--- config.mk ---
export PLATFORM = ihp-sg13g2
export DESIGN_NAME = if_prefetch_buf
export DESIGN_NICKNAME = d
export VERILOG_FILES = /design/src/rtl/if_prefetch_buf.sv
export SDC_FILE = /design/constraint.sdc
export NUM_CORES = 1
export LEC_CHECK = 0
export ABC_CLOCK_PERIOD_IN_PS = 2460
export BUFFER_PORTS_ARGS = -buffer_cell sg13g2_buf_1
export CORE_ASPECT_RATIO = 1.2
export CORE_MARGIN = 20
export CORE_UTILIZATION = 45
export DETAILED_ROUTE_END_ITERATION = 7
export PLACE_DENSITY = 0.72
export SYNTH_ARGS = -nofsm -noshare
export SYNTH_HDL_FRONTEND = slang
export SYNTH_SLANG_ARGS = --single-unit
--- constraint.sdc ---
create_clock -name clk -period 2.46 [get_ports clk]
set_clock_uncertainty 0.15 [all_clocks]
set_input_delay 0.492 -clock clk [delete_from_list [all_inputs] [get_ports clk]]
set_output_delay 0.492 -clock clk [all_outputs]
set_load 0.01 [all_outputs]
--- src/rtl/if_prefetch_buf.sv ---
// Instruction prefetch buffer: issues sequential fetches, queues in-order responses,
// and supports flush redirect, halt handshake and bus-error stop.
module if_prefetch_buf #(
  parameter int PC_W  = 32,
  parameter int IR_W  = 32,
  parameter int DEPTH = 4,
  parameter int OUTS  = 2
) (
  input  logic                       clk,
  input  logic                       rst,
  input  logic [PC_W-1:0]            pc_rtvec,
  input  logic                       halt_req,
  output logic                       halt_ack,
  input  logic                       flush_req,
  input  logic [PC_W-1:0]            flush_pc,
  output logic                       req_valid,
  input  logic                       req_ready,
  output logic [PC_W-1:0]            req_pc,
  input  logic                       rsp_valid,
  output logic                       rsp_ready,
  input  logic [IR_W-1:0]            rsp_instr,
  input  logic                       rsp_err,
  output logic                       o_valid,
  input  logic                       o_ready,
  output logic [IR_W-1:0]            o_ir,
  output logic [PC_W-1:0]            o_pc,
  output logic                       o_buserr,
  output logic [$clog2(DEPTH):0]     buf_cnt
);
  localparam int AW = $clog2(DEPTH);
  localparam int CW = AW + 1;
  localparam logic [CW-1:0]  OUTS_C  = CW'(OUTS);
  localparam logic [CW:0]    DEPTH_C = (CW+1)'(DEPTH);
  localparam logic [PC_W-1:0] ALIGN_M = ~PC_W'(3);
  localparam logic [PC_W-1:0] STEP    = PC_W'(4);

  typedef enum logic [1:0] {S_BOOT, S_RUN, S_HALT, S_ERR} state_t;
  typedef struct packed {
    logic [IR_W-1:0] ir;
    logic [PC_W-1:0] pc;
    logic            err;
  } entry_t;

  state_t          state, state_nx;
  logic [PC_W-1:0] fpc, epc;
  logic [CW-1:0]   outs_cnt, outs_nx, kill_cnt, kill_nx;
  logic [AW-1:0]   rd_ptr, wr_ptr;
  logic [CW:0]     occ;
  entry_t          mem [DEPTH];
  entry_t          head;
  logic            req_fire, rsp_fire, push, pop;

  assign rsp_ready = 1'b1;
  assign req_pc    = fpc;
  assign head      = mem[rd_ptr];
  assign o_valid   = (buf_cnt != '0);
  assign o_ir      = head.ir;
  assign o_pc      = head.pc;
  assign o_buserr  = o_valid & head.err;

  // Requests reserve a buffer slot at issue, so every response always has room.
  assign occ       = {1'b0, outs_cnt} + {1'b0, buf_cnt};
  assign req_valid = (state == S_RUN) & ~flush_req & ~halt_req &
                     (outs_cnt < OUTS_C) & (occ < DEPTH_C);
  assign req_fire  = req_valid & req_ready;
  assign rsp_fire  = rsp_valid;
  assign push      = rsp_fire & (kill_cnt == '0) & ~flush_req;
  assign pop       = o_valid & o_ready & ~flush_req;
  assign outs_nx   = outs_cnt + CW'(req_fire) - CW'(rsp_fire);

  always_comb begin
    kill_nx = kill_cnt;
    if (flush_req)                        kill_nx = outs_nx;
    else if (rsp_fire && kill_cnt != '0)  kill_nx = kill_cnt - CW'(1);
  end

  always_comb begin
    state_nx = state;
    case (state)
      S_BOOT: state_nx = S_RUN;
      S_RUN: begin
        if (flush_req)            state_nx = halt_req ? S_HALT : S_RUN;
        else if (push && rsp_err) state_nx = S_ERR;
        else if (halt_req)        state_nx = S_HALT;
      end
      S_HALT: if (!halt_req)  state_nx = S_RUN;
      S_ERR:  if (flush_req)  state_nx = S_RUN;
      default: state_nx = S_BOOT;
    endcase
  end

  always_ff @(posedge clk or posedge rst) begin
    if (rst) begin
      state    <= S_BOOT;
      fpc      <= '0;
      epc      <= '0;
      outs_cnt <= '0;
      kill_cnt <= '0;
      rd_ptr   <= '0;
      wr_ptr   <= '0;
      buf_cnt  <= '0;
      halt_ack <= 1'b0;
    end else begin
      state    <= state_nx;
      outs_cnt <= outs_nx;
      kill_cnt <= kill_nx;
      // Ack only once nothing is in flight, dead responses included.
      halt_ack <= (state_nx == S_HALT) & (outs_nx == '0) & (kill_nx == '0);
      if (state == S_BOOT) begin
        fpc <= pc_rtvec & ALIGN_M;
        epc <= pc_rtvec & ALIGN_M;
      end
      if (flush_req) begin
        fpc     <= flush_pc & ALIGN_M;
        epc     <= flush_pc & ALIGN_M;
        rd_ptr  <= '0;
        wr_ptr  <= '0;
        buf_cnt <= '0;
      end else begin
        if (req_fire) fpc <= fpc + STEP;
        if (push) begin
          wr_ptr <= wr_ptr + AW'(1);
          epc    <= epc + STEP;
        end
        if (pop) rd_ptr <= rd_ptr + AW'(1);
        buf_cnt <= buf_cnt + CW'(push) - CW'(pop);
      end
    end
  end

  always_ff @(posedge clk) begin
    if (push) mem[wr_ptr] <= {rsp_instr, epc, rsp_err};
  end

endmodule

== After elaboration in Yosys (flattened, before gate mapping) ==
Memory sizes are Yosys's and may differ from the RTL's.
Index checks and enable logic that the tools add are counted.

* Bits of input ports: 104
* Logic and storage cells: 73
* Register bits after elaboration: 80
* Output and inout port bits: 104
* Memories: 1
* Memory bits (writable): 260

{| class="wikitable"
|+ Memory list
! memory !! words !! width !! rd ports !! clocked after Yosys merged registers in !! write ports !! line !! RTL
|-
| mem || 4 || 65 || 1 || 0 || 1 || 49 || <nowiki>entry_t mem [DEPTH];</nowiki>
|}

* $lt $le $gt $ge: 2
* Bitwise gates (word level): 14
* Multiplexer cells: 21
* Equal/unequal tests: 4
* Add/subtract/negate cells: 10
* Reduce and logical (&&, ||, !) cells: 12

{| class="wikitable"
|+ Operators by type and width
! kind !! number
|-
| 32-bit two-way mux || 5
|-
| 32-bit by 3-bit adder with 32-bit output, second input constant || 2
|-
| 2-bit two-way mux || 10
|-
| 1-bit bitwise AND || 12
|-
| 3-bit nonzero test || 4
|-
| 3-bit zero test || 3
|-
| 3-bit two-way mux || 3
|-
| 2-bit one-hot mux with 4 select lines || 1
|-
| 3-bit by 1-bit adder with 3-bit output || 2
|-
| 2-bit == test, second input constant || 3
|-
| 3-bit by 1-bit subtractor with 3-bit output || 2
|-
| 2-bit by 1-bit adder with 2-bit output, second input constant || 2
|-
| 3-bit by 3-bit adder with 4-bit output || 1
|-
| 4-bit by 3-bit < comparator with 1-bit output, second input constant || 1
|-
| 2-bit nonzero test || 2
|-
| 3-bit by 2-bit < comparator with 1-bit output, second input constant || 1
|-
| 3-bit by 1-bit subtractor with 3-bit output, second input constant || 1
|-
| 2-bit by 1-bit == test with 1-bit output, second input constant || 1
|-
| 1-bit logical AND || 2
|-
| 2-bit zero test || 1
|-
| 1-bit two-way mux || 2
|-
| 1-bit NOT || 2
|}

== Longest topological paths before layout ==
Gate-level depths: netlist of the first run.

* Depth in word-level cells: 11
* Depth in mapped cells: 9
* Mapped depth without buffers: 5

== Worst setup path after synthesis of the first run ==
OpenSTA, ideal clock, no wires.

* Kind: register to output
* Start: reg rd_ptr[0]
* End: out o_ir[0]
* Slack: 668 ps
* Data required time: 1818 ps
* Cell stages (with the launch flop): 5
* Buffers on the path: 3
* Arrival time: 1150 ps
* Cell sequence: dfrbpq_1 > buf_1 > buf_1 > buf_1 > mux4_1

* Longest elaborated chain between the ends: 1

{| class="wikitable"
|+ RTL lines
! what !! line !! RTL
|-
| start: declaration || 47 || <nowiki>logic [AW-1:0] rd_ptr, wr_ptr;</nowiki>
|-
| start signal: assignment || 125 || <nowiki>if (pop) rd_ptr <= rd_ptr + AW'(1);</nowiki>
|-
| memory read 4 x 65 bit || n/a ||
|-
| end: declaration || 25 || <nowiki>output logic [IR_W-1:0] o_ir,</nowiki>
|}

Every way passes these cells.

== Worst setup path in the final report of the first run ==
* Start: reg rd_ptr[1]
* End: out o_buserr

* Longest elaborated chain between the ends: 2

{| class="wikitable"
|+ RTL lines
! what !! line !! RTL
|-
| memory read 4 x 65 bit || n/a ||
|-
| 1-bit bitwise AND || 59 || <nowiki>assign o_buserr = o_valid & head.err;</nowiki>
|-
| end: declaration || 27 || <nowiki>output logic o_buserr,</nowiki>
|}

Every way passes these cells.

==> metrics.json, run 1 <==
{
  "grt.metal2_usage": {"value": 0.224},
  "top_level_ports": {"value": 208},
  "floorplan.tapcells": {"value": 0},
  "drv_cap": {"value": 0},
  "grt_start_max_net_pins": {"value": 9},
  "route.detailed.wl_per_inst": {"value": 31.7, "unit": "um"},
  "critical_path_data_arrival_time": {"value": 1610, "unit": "ps"},
  "syn_area_per_cell": {"value": 21.7, "unit": "sq um"},
  "status": {"value": "completed"},
  "number_of_clock_buffers_inserted_by_tritoncts": {"value": 50},
  "netlist_instances": {"value": 1365},
  "cts.clk_slew.worst_paths": {"value": 30, "unit": "ps"},
  "place_hpwl": {"value": 47600, "unit": "um"},
  "crit_path_max_fanout": {"value": 8},
  "clock_latency": {"value": 320, "unit": "ps"},
  "min-delay-path-class": {"value": "flop to flop"},
  "clockBufferDepth": {"value": 3},
  "detail_route.iter0.violations": {"value": 613},
  "detail_route.first_pass.iterations": {"value": 5},
  "clock_power_share": {"value": 0.252},
  "finalSetupTns": {"value": 0, "unit": "ps"},
  "grt_antenna_before_repair": {"value": 0},
  "cp.required": {"value": 1820, "unit": "ps"},
  "timing_worst_setup_path_type": {"value": "flop to primary output"},
  "tritoncts_sinks": {"value": 328},
  "die_w": {"value": 274, "unit": "um"},
  "synth.yosys.seq_area_share": {"value": 0.543},
  "synth_warnings": {"value": 1},
  "finalNetCount": {"value": 2001},
  "ys_seq_elements": {"value": 328},
  "cts.root.buffer_cell": {"value": "buf_8"},
  "cp-start-kind": {"value": "flop"},
  "drive_gt1_frac": {"value": 0.0499},
  "post_cts.repair.setup_buffers": {"value": 0},
  "grt-busiest-layer": {"value": "Metal2"},
  "post-route-period-util": {"value": 0.913},
  "max_clock_freq": {"value": 445, "unit": "MHz"},
  "fp.dieArea": {"value": 0.0880, "unit": "sq mm"},
  "timing.final.hold_violations": {"value": 0},
  "rows": {"value": 73},
  "dpl_cell_area": {"value": 0.0329, "unit": "sq mm"},
  "worst-slew-pin-transition": {"value": 686, "unit": "ps"},
  "p_sw": {"value": 0.00419, "unit": "W"},
  "worstSetupEndpointType": {"value": "primary output"},
  "internal-power": {"value": 0.0144, "unit": "W"},
  "most_common_cell_after_layout_fill_and_taps_aside": {"value": "dfrbpq_1"},
  "grt_first_pass_wirelength": {"value": 93000, "unit": "um"},
  "maxSlewHeadroom": {"value": 0.726},
  "ys.flop_type": {"value": "dfrbpq_1"},
  "finalWorstPathRequiredPeriod": {"value": 2250, "unit": "ps"},
  "ir_worst_vdd": {"value": 5.71, "unit": "mV"},
  "max_fanout_violation_count": {"value": 0},
  "layout.cell_area.non_filler": {"value": 0.0353, "unit": "sq mm"},
  "grt_util_metal3": {"value": 0.143},
  "netSwitchingFraction": {"value": 0.225},
  "htree_levels": {"value": 3},
  "globalRoutemetal4Util": {"value": 0.000344},
  "grt_usage": {"value": 0.0896},
  "cts_tree": {"value": "built"},
  "insertedDiodeCount": {"value": 0},
  "drt-vias-per-instance": {"value": 6.28},
  "number_of_global_route_vias_before_repair": {"value": 12672},
  "synth.lib_cells_used.distinct": {"value": 36},
  "drc": {"value": 0},
  "io_buffer_count": {"value": 198},
  "starting_utilization_of_the_core_area": {"value": 0.459},
  "combinationalPowerShare": {"value": 0.212},
  "final_cell_mix": {"value": "328 x dfrbpq_1, 318 x buf_1, 253 x tiehi"},
  "rsz0062_at_grt": {"value": "no"},
  "power_per_cell_area": {"value": 527, "unit": "mW/mm^2"},
  "power.sequential.fraction": {"value": 0.536},
  "drtAntennaViolNets": {"value": 0},
  "overflow": {"value": 0},
  "postCtsHoldBufs": {"value": 0},
  "cell_area_after_synthesis": {"value": 0.0296, "unit": "sq mm"},
  "flow.area_growth_from_synthesis": {"value": 19.2, "unit": "%"},
  "postRouteWirelength": {"value": 60200, "unit": "um"},
  "setup_viol_count_final": {"value": 0},
  "slew_violations": {"value": 0},
  "coreArea": {"value": 0.0645, "unit": "sq mm"},
  "fp.dieH": {"value": 321, "unit": "um"},
  "static-leakage-power": {"value": 2060, "unit": "nW"},
  "route.vias.total": {"value": 11949},
  "globalplace.congestion": {"value": 0.559}
}
-- routing by layer --
metal   wire length [um]  part of all wire  up-vias
Metal1                 -                 -     6081
Metal2             31400              0.52     5581
Metal5                37           0.00061        -
Metal3             27200              0.45      285
Metal4              1530             0.025        2
-- critical path, cell delays in order (launching register included) --
cell and delay [ps]:
dfrbpq_1 350, buf_8 150, buf_1 230, buf_1 220, mux4_1 170, and2_1 80, buf_1 80
-- stage by stage --
stage               hold slack [ps]   util  cells  worst slack, ps  power [W]
floorplan                       112      -   1620              289     0.0127
global placement                122  0.510   1844              397     0.0139
detailed placement              127  0.510   1845              369     0.0140
CTS                             134  0.547   1902             63.9     0.0187
global route                    143  0.547   1902             20.1     0.0193
finish                          131  0.547   1902              213     0.0186
-- power by group through the flow --
stage / registers, W / clock network [W] / logic [W]
6_report: 0.00996 / 0.00468 / 0.00394
3_3_place_gp: 0.00995 / 0 / 0.00390
4_1_cts: 0.00996 / 0.00472 / 0.00400
5_1_grt: 0.0101 / 0.00490 / 0.00432
3_5_place_dp: 0.0100 / 0 / 0.00397
2_1_floorplan: 0.00967 / 0 / 0.00298
-- flip-flops by register name (all words and copies together) (netlist names) --
| signal | cells |
|---|---|
| epc | 30 |
| kill_cnt | 3 |
| halt_ack | 1 |
| rd_ptr | 2 |
| wr_ptr | 2 |
| buf_cnt | 3 |
| outs_cnt | 3 |
| state | 2 |
| req_pc | 30 |
| mem | 252 |
-- synth_stat cells, drive strengths merged (16+ instances only) --
cell	number	area (sq um)
nor3	29	299
mux2	222	4030
dfrbpq	328	16100
a221oi	20	290
buf	121	1190
xnor2	16	232
a21oi	41	372
mux4	63	2400
a22oi	36	391
inv	57	310
nand3	35	318
nor4	18	240
nand2	92	671
o21ai	114	1030
nor2	58	421
nand4	21	229
-- cells by family (layout without fill, tap and decap cells) --
family / Yosys count / count (layout) / share of synthesized area
simple gates: 316 / 316 / 0.0968
mux: 285 / 285 / 0.217
compound gates: 226 / 226 / 0.0770
flops: 328 / 328 / 0.543
other cells: 2 / 257 / 0.000491
xor+xnor: 30 / 30 / 0.0147
buf+inv: 178 / 460 / 0.0507
-- final cells by class --
cell class	count	area, sq um
multi-input cells	857	12000
flip-flops and latches	328	16100
fillers	3326	29200
inverters	57	310
clock buffers	57	2390
repair buffers	346	2630
tie cells	257	1870
-- path summary, 6_finish.rpt --
kind                                to  cells past startpoint  slack (ps)       start
min reg2reg                 mem[3][16]                      2         130  mem[3][16]
max in group asynchronous  kill_cnt[2]                      4        1270         rst
min in group asynchronous   req_pc[20]                      2         360         rst
max                           o_buserr                      6         210   rd_ptr[1]
min                         mem[3][16]                      2         130  mem[3][16]
max reg2reg                    epc[24]                      6         550      epc[8]
-- repair_timing --
item,4_1_cts,5_1_grt
hold endpoints to repair,0,0
endpoints found under the setup margin,0,9
resized for setup,0,2
(Power assumes the default switching activity.)
==> run 2, diff against run 1 <==
--- a/config.mk
+++ b/config.mk
@@ -5,13 +5,13 @@
 export SDC_FILE = /design/constraint.sdc
 export NUM_CORES = 1
 export LEC_CHECK = 0
-export ABC_CLOCK_PERIOD_IN_PS = 2460
+export ABC_CLOCK_PERIOD_IN_PS = 1900
 export BUFFER_PORTS_ARGS = -buffer_cell sg13g2_buf_1
 export CORE_ASPECT_RATIO = 1.2
 export CORE_MARGIN = 20
 export CORE_UTILIZATION = 45
 export DETAILED_ROUTE_END_ITERATION = 7
-export PLACE_DENSITY = 0.72
+export PLACE_DENSITY = 0.74
 export SYNTH_ARGS = -nofsm -noshare
 export SYNTH_HDL_FRONTEND = slang
 export SYNTH_SLANG_ARGS = --single-unit
==> constraint.sdc (replaced) <==
create_clock -name clk -period 1.9 [get_ports clk]
set_clock_uncertainty 0.15 [all_clocks]
set_input_delay 0.38 -clock clk [delete_from_list [all_inputs] [get_ports clk]]
set_output_delay 0.38 -clock clk [all_outputs]
set_load 0.01 [all_outputs]
==> metrics.json, run 2 (synthesis gave the netlist of run 1 again) <==
{
  "route.vias.total": {"value": 11909},
  "min-delay-path-class": {"value": "input port to flop"},
  "drv_cap": {"value": 0},
  "drtAntennaViolNets": {"value": 0},
  "io_buffer_count": {"value": 198},
  "timing.final.hold_violations": {"value": 0},
  "worst-r2r-cell-count": {"value": 6},
  "crit_path_max_fanout": {"value": 8},
  "detail_route.first_pass.iterations": {"value": 5},
  "status": {"value": "completed"},
  "post_cts.repair.setup_buffers": {"value": 0},
  "setup_viol_count_final": {"value": 0},
  "route.detailed.wl_per_inst": {"value": 30.8, "unit": "um"},
  "die_w": {"value": 274, "unit": "um"},
  "fp.dieH": {"value": 321, "unit": "um"},
  "worstHoldPathCells": {"value": 3},
  "cts.root.buffer_cell": {"value": "buf_8"},
  "worstSetupEndpointType": {"value": "primary output"},
  "place_hpwl": {"value": 47200, "unit": "um"},
  "number_of_global_route_vias_before_repair": {"value": 12715},
  "hold_path.startpoint": {"value": "flush_pc[9]"},
  "floorplan.tapcells": {"value": 0},
  "post-route-period-util": {"value": 0.935},
  "tritoncts_sinks": {"value": 328},
  "ff2ff_setup_slack": {"value": 130, "unit": "ps"},
  "max_fanout_violation_count": {"value": 0},
  "finalNetCount": {"value": 2023},
  "ir_worst_vdd": {"value": 9.97, "unit": "mV"},
  "clock_latency": {"value": 330, "unit": "ps"},
  "design_power_total": {"value": 0.0242, "unit": "W"},
  "max_clock_freq": {"value": 563, "unit": "MHz"},
  "grt_start_max_net_pins": {"value": 9},
  "most_common_cell_after_layout_fill_and_taps_aside": {"value": "dfrbpq_1"},
  "fp.dieArea": {"value": 0.0880, "unit": "sq mm"},
  "grt_antenna_before_repair": {"value": 0},
  "finalSetupTns": {"value": 0, "unit": "ps"},
  "timing_worst_setup_path_type": {"value": "flop to primary output"},
  "insertedDiodeCount": {"value": 0},
  "largest_register_ff_count": {"value": 252},
  "globalplace.congestion": {"value": 0.565},
  "top_level_ports": {"value": 208},
  "cts_tree": {"value": "built"},
  "overflow": {"value": 0},
  "critical_path_data_arrival_time": {"value": 1250, "unit": "ps"},
  "starting_utilization_of_the_core_area": {"value": 0.459},
  "power_per_cell_area": {"value": 675, "unit": "mW/mm^2"},
  "slew_violations": {"value": 0},
  "rows": {"value": 73},
  "cts.clk_slew.worst_paths": {"value": 30, "unit": "ps"},
  "rsz0062_at_grt": {"value": "no"},
  "htree_levels": {"value": 3},
  "flow.area_growth_from_synthesis": {"value": 21.1, "unit": "%"},
  "worst-slew-pin-transition": {"value": 366, "unit": "ps"},
  "coreArea": {"value": 0.0645, "unit": "sq mm"},
  "drt-vias-per-instance": {"value": 6.19},
  "number_of_clock_buffers_inserted_by_tritoncts": {"value": 50},
  "final_cell_mix": {"value": "327 x dfrbpq_1, 308 x buf_1, 253 x tiehi"},
  "reg2reg_from": {"value": "epc[5]"},
  "clockBufferDepth": {"value": 3},
  "postCtsHoldBufs": {"value": 0},
  "detail_route.iter0.violations": {"value": 573},
  "grt_first_pass_wirelength": {"value": 91200, "unit": "um"},
  "static-leakage-power": {"value": 2040, "unit": "nW"},
  "postRouteWirelength": {"value": 59300, "unit": "um"},
  "finalWorstPathRequiredPeriod": {"value": 1780, "unit": "ps"},
  "cp.required": {"value": 1370, "unit": "ps"},
  "maxSlewHeadroom": {"value": 0.854},
  "grt_usage": {"value": 0.0876},
  "drc": {"value": 0},
  "cp-start-kind": {"value": "flop"},
  "drive_gt1_frac": {"value": 0.0670},
  "largest-register": {"value": "mem"},
  "worst_setup_path_startpoint": {"value": "rd_ptr[0]"},
  "finalHoldWorstSlack": {"value": 105, "unit": "ps"}
}
==> run 2: cell types whose count changed in the layout (fill, tap and decap cells not counted), sizes merged <==
cell	change
buf	+22
==> run 2: report_power, final <==
part	switching, W	internal (W)	total [W]
clock network	0.00204	0.00399	0.00603
registers	0.000918	0.0119	0.0129
logic	0.00249	0.00280	0.00529
total	0.00544	0.0187	0.0242
==> run 2: timing repair <==
action / in CTS / in global routing
hold endpoints to repair: 0 / 0
resized for setup: 3 / 2
setup endpoints to repair: 20 / 14
==> run 2: final cells by class <==
class | instances | area [sq um]
inverters | 57 | 312
fillers | 3291 | 28700
tie cells | 257 | 1870
clock buffers | 57 | 2390
multi-input cells | 857 | 12000
flip-flops and latches | 328 | 16100
repair buffers | 368 | 3190
==> run 2: path summary, 6_finish.rpt <==
path / end
worst max-delay path: o_pc[17]
worst min-delay path: req_pc[9]
worst max register to register: epc[25]
worst min register to register: mem[3][6]
max in group asynchronous: epc[15]
min in group asynchronous: req_pc[26]
==> run 2: per-stage QoR <==
| stage | setup WS [ps] | cell area, sq um | utilization | cells |
|---|---|---|---|---|
| 2_1_floorplan | 220 | 31400 | - | 1620 |
| 3_3_place_gp | 134 | 33400 | 0.518 | 1867 |
| 3_5_place_dp | 95.6 | 33400 | 0.518 | 1867 |
| 4_1_cts | 21.0 | 35800 | 0.555 | 1924 |
| 5_1_grt | 26.1 | 35800 | 0.556 | 1924 |
| 6_report | 124 | 35800 | 0.556 | 1924 |
==> run 2: worst max-delay path: stages, from the launching register on <==
cell	delay, ps
dfrbpq_2	220
buf_8	120
buf_4	180
mux4_1	290
buf_1	110
==> run 2: layer usage <==
layer / vias to the layer above / routed length [um] / GRT usage
Metal1: 6123 / - / -
Metal2: 5533 / 31500 / 0.219
Metal3: 247 / 26400 / 0.139
Metal4: 6 / 1370 / 0.000933
Metal5: - / 50 / 0
==> run 3, diff against run 2 <==
--- a/config.mk
+++ b/config.mk
@@ -11,6 +11,7 @@
 export CORE_MARGIN = 20
 export CORE_UTILIZATION = 45
 export DETAILED_ROUTE_END_ITERATION = 7
+export GPL_TIMING_DRIVEN = 0
 export PLACE_DENSITY = 0.74
 export SYNTH_ARGS = -nofsm -noshare
 export SYNTH_HDL_FRONTEND = slang
==> metrics.json, run 3 (synthesis gave the netlist of run 1 again) <==
{
  "max_fanout_violation_count": {"value": 0},
  "worst-r2r-cell-count": {"value": 7},
  "clockBufferDepth": {"value": 3},
  "grt_first_pass_wirelength": {"value": 101000, "unit": "um"},
  "timing.final.hold_violations": {"value": 0},
  "dpl_cell_area": {"value": 0.0336, "unit": "sq mm"},
  "route.vias.total": {"value": 12652},
  "placedCellCount": {"value": 1912},
  "worstHoldPathCells": {"value": 3},
  "most_common_cell_after_layout_fill_and_taps_aside": {"value": "dfrbpq_1"},
  "area.sequential": {"value": 0.0161, "unit": "sq mm"},
  "io_buffer_count": {"value": 198},
  "slew_violations": {"value": 0},
  "timing_worst_setup_path_type": {"value": "input port to flop"},
  "worstSetupEndpointType": {"value": "flop"},
  "status": {"value": "completed"},
  "number_of_global_route_vias_before_repair": {"value": 13285},
  "post-route-period-util": {"value": 0.987},
  "number_of_cells_on_the_critical_path": {"value": 10},
  "finish.utilization": {"value": 0.568},
  "cts_tree": {"value": "built"},
  "static-leakage-power": {"value": 2010, "unit": "nW"},
  "crit_path_cell_trace": {"value": "buf_1 > buf_4 > buf_1 > buf_2 > buf_1 > a21oi_1 > buf_2 > buf_1 > a22oi_1 > o21ai_1"},
  "maxSlewHeadroom": {"value": 0.806},
  "floorplan.tapcells": {"value": 0},
  "crit_path_max_fanout": {"value": 8},
  "drc": {"value": 0},
  "insertedDiodeCount": {"value": 0},
  "grt_start_max_net_pins": {"value": 9},
  "cts.clk_slew.worst_paths": {"value": 30, "unit": "ps"},
  "finalNetCount": {"value": 2078},
  "fp.dieArea": {"value": 0.0880, "unit": "sq mm"},
  "ir_worst_vdd": {"value": 7.64, "unit": "mV"},
  "critical_path_data_arrival_time": {"value": 1910, "unit": "ps"},
  "min-delay-path-class": {"value": "input port to flop"},
  "place_hpwl": {"value": 53700, "unit": "um"},
  "grt_usage": {"value": 0.0998},
  "drtAntennaViolNets": {"value": 0},
  "flow.area_growth_from_synthesis": {"value": 23.7, "unit": "%"},
  "max_clock_freq": {"value": 533, "unit": "MHz"},
  "globalplace.congestion": {"value": 0.564},
  "worst-slew-pin-transition": {"value": 487, "unit": "ps"},
  "largest-register": {"value": "mem"},
  "fp.dieH": {"value": 321, "unit": "um"},
  "post-place-ws": {"value": -912, "unit": "ps"},
  "multiInputGateArea": {"value": 0.0121, "unit": "sq mm"},
  "timing.critical_path.buf_inv": {"value": 7},
  "cp-start-kind": {"value": "input port"},
  "coreArea": {"value": 0.0645, "unit": "sq mm"},
  "number_of_clock_buffers_inserted_by_tritoncts": {"value": 50},
  "power_per_cell_area": {"value": 674, "unit": "mW/mm^2"},
  "finalWorstPathRequiredPeriod": {"value": 1870, "unit": "ps"},
  "layout.cell_area.non_filler": {"value": 0.0366, "unit": "sq mm"},
  "route.detailed.wl_per_inst": {"value": 34.4, "unit": "um"},
  "cpPeakStageDelay": {"value": 340, "unit": "ps"},
  "detail_route.iter0.violations": {"value": 911},
  "crit_slowest_cell": {"value": "a21oi_1"},
  "drt-vias-per-instance": {"value": 6.39},
  "top_level_ports": {"value": 208},
  "largest_register_ff_count": {"value": 252},
  "post_layout_nonfiller_instances": {"value": 1979},
  "cts.root.buffer_cell": {"value": "buf_8"},
  "crit_family": {"value": "buffers and inverters"},
  "cp.required": {"value": 1940, "unit": "ps"},
  "drv_cap": {"value": 0},
  "fillers": {"value": 3221},
  "grt_antenna_before_repair": {"value": 0},
  "final.setup.worst_slack": {"value": 25.4, "unit": "ps"},
  "starting_utilization_of_the_core_area": {"value": 0.459},
  "detail_route.first_pass.iterations": {"value": 5},
  "overflow": {"value": 0},
  "most_frequent_cp_cell": {"value": "buf_1"},
  "tritoncts_sinks": {"value": 328},
  "final_cell_mix": {"value": "326 x dfrbpq_1, 297 x buf_1, 253 x tiehi"},
  "postCtsHoldBufs": {"value": 0},
  "rows": {"value": 73},
  "clock_latency": {"value": 330, "unit": "ps"},
  "postRouteWirelength": {"value": 68200, "unit": "um"},
  "drive_gt1_frac": {"value": 0.105},
  "setup_viol_count_final": {"value": 0},
  "rsz0062_at_grt": {"value": "yes"},
  "htree_levels": {"value": 3},
  "die_w": {"value": 274, "unit": "um"}
}
[run 3: changes by cell type in the layout (fill, tap and decap cells not counted), sizes merged]
| cell | change |
|---|---|
| buf | +55 |
[run 3: final cells by class]
| type | count | area share |
|---|---|---|
| clock buffer | 57 | 0.0653 |
| inverter | 57 | 0.00852 |
| tie | 257 | 0.0509 |
| timing repair buffer | 305 | 0.0709 |
| multi-input combinational | 857 | 0.330 |
| sequential | 328 | 0.439 |
| buffer | 118 | 0.0358 |
[run 3: what timing repair did]
action	4_1_cts	5_1_grt
endpoints found under the setup margin	307	195
setup buffers	3	10
pin swaps	4	7
gates resized for setup	100	34
[run 3: report_power, final]
part           total, W  switching [W]  internal, W
clock           0.00603        0.00203      0.00399
combinational   0.00594        0.00286      0.00308
sequential       0.0127       0.000752       0.0119
total            0.0247        0.00564       0.0190
[run 3: routing by layer]
metal | up-vias | GRT usage | wire, um
Metal1 | 6241 | - | -
Metal2 | 5918 | 0.247 | 34100
Metal3 | 489 | 0.156 | 29800
Metal4 | 4 | 0.00727 | 4250
Metal5 | - | 0 | 17
[run 3: final timing paths]
| kind | from | end | slack [ps] |
|---|---|---|---|
| worst min-delay path | flush_pc[6] | req_pc[6] | 110 |
| worst max register to register | buf_cnt[2] | req_pc[29] | 40 |
| worst max-delay path | flush_req | req_pc[29] | 30 |
| worst min register to register | mem[3][17] | mem[3][17] | 130 |
| max in group asynchronous | rst | epc[17] | 680 |
| min in group asynchronous | rst | req_pc[8] | 290 |
[run 3: stage by stage]
stage               total power, W  setup TNS (ps)  hold WS (ps)
floorplan                   0.0164               0           112
global placement            0.0181          -39250           121
detailed placement          0.0184         -143270           127
CTS                         0.0247            -715          67.5
global route                0.0256           -99.3          67.6
finish                      0.0247               0           106
[run 3: worst min-delay path: stages]
cell	delay, ps
buf_1	50
nand2_1	50
a22oi_1	60
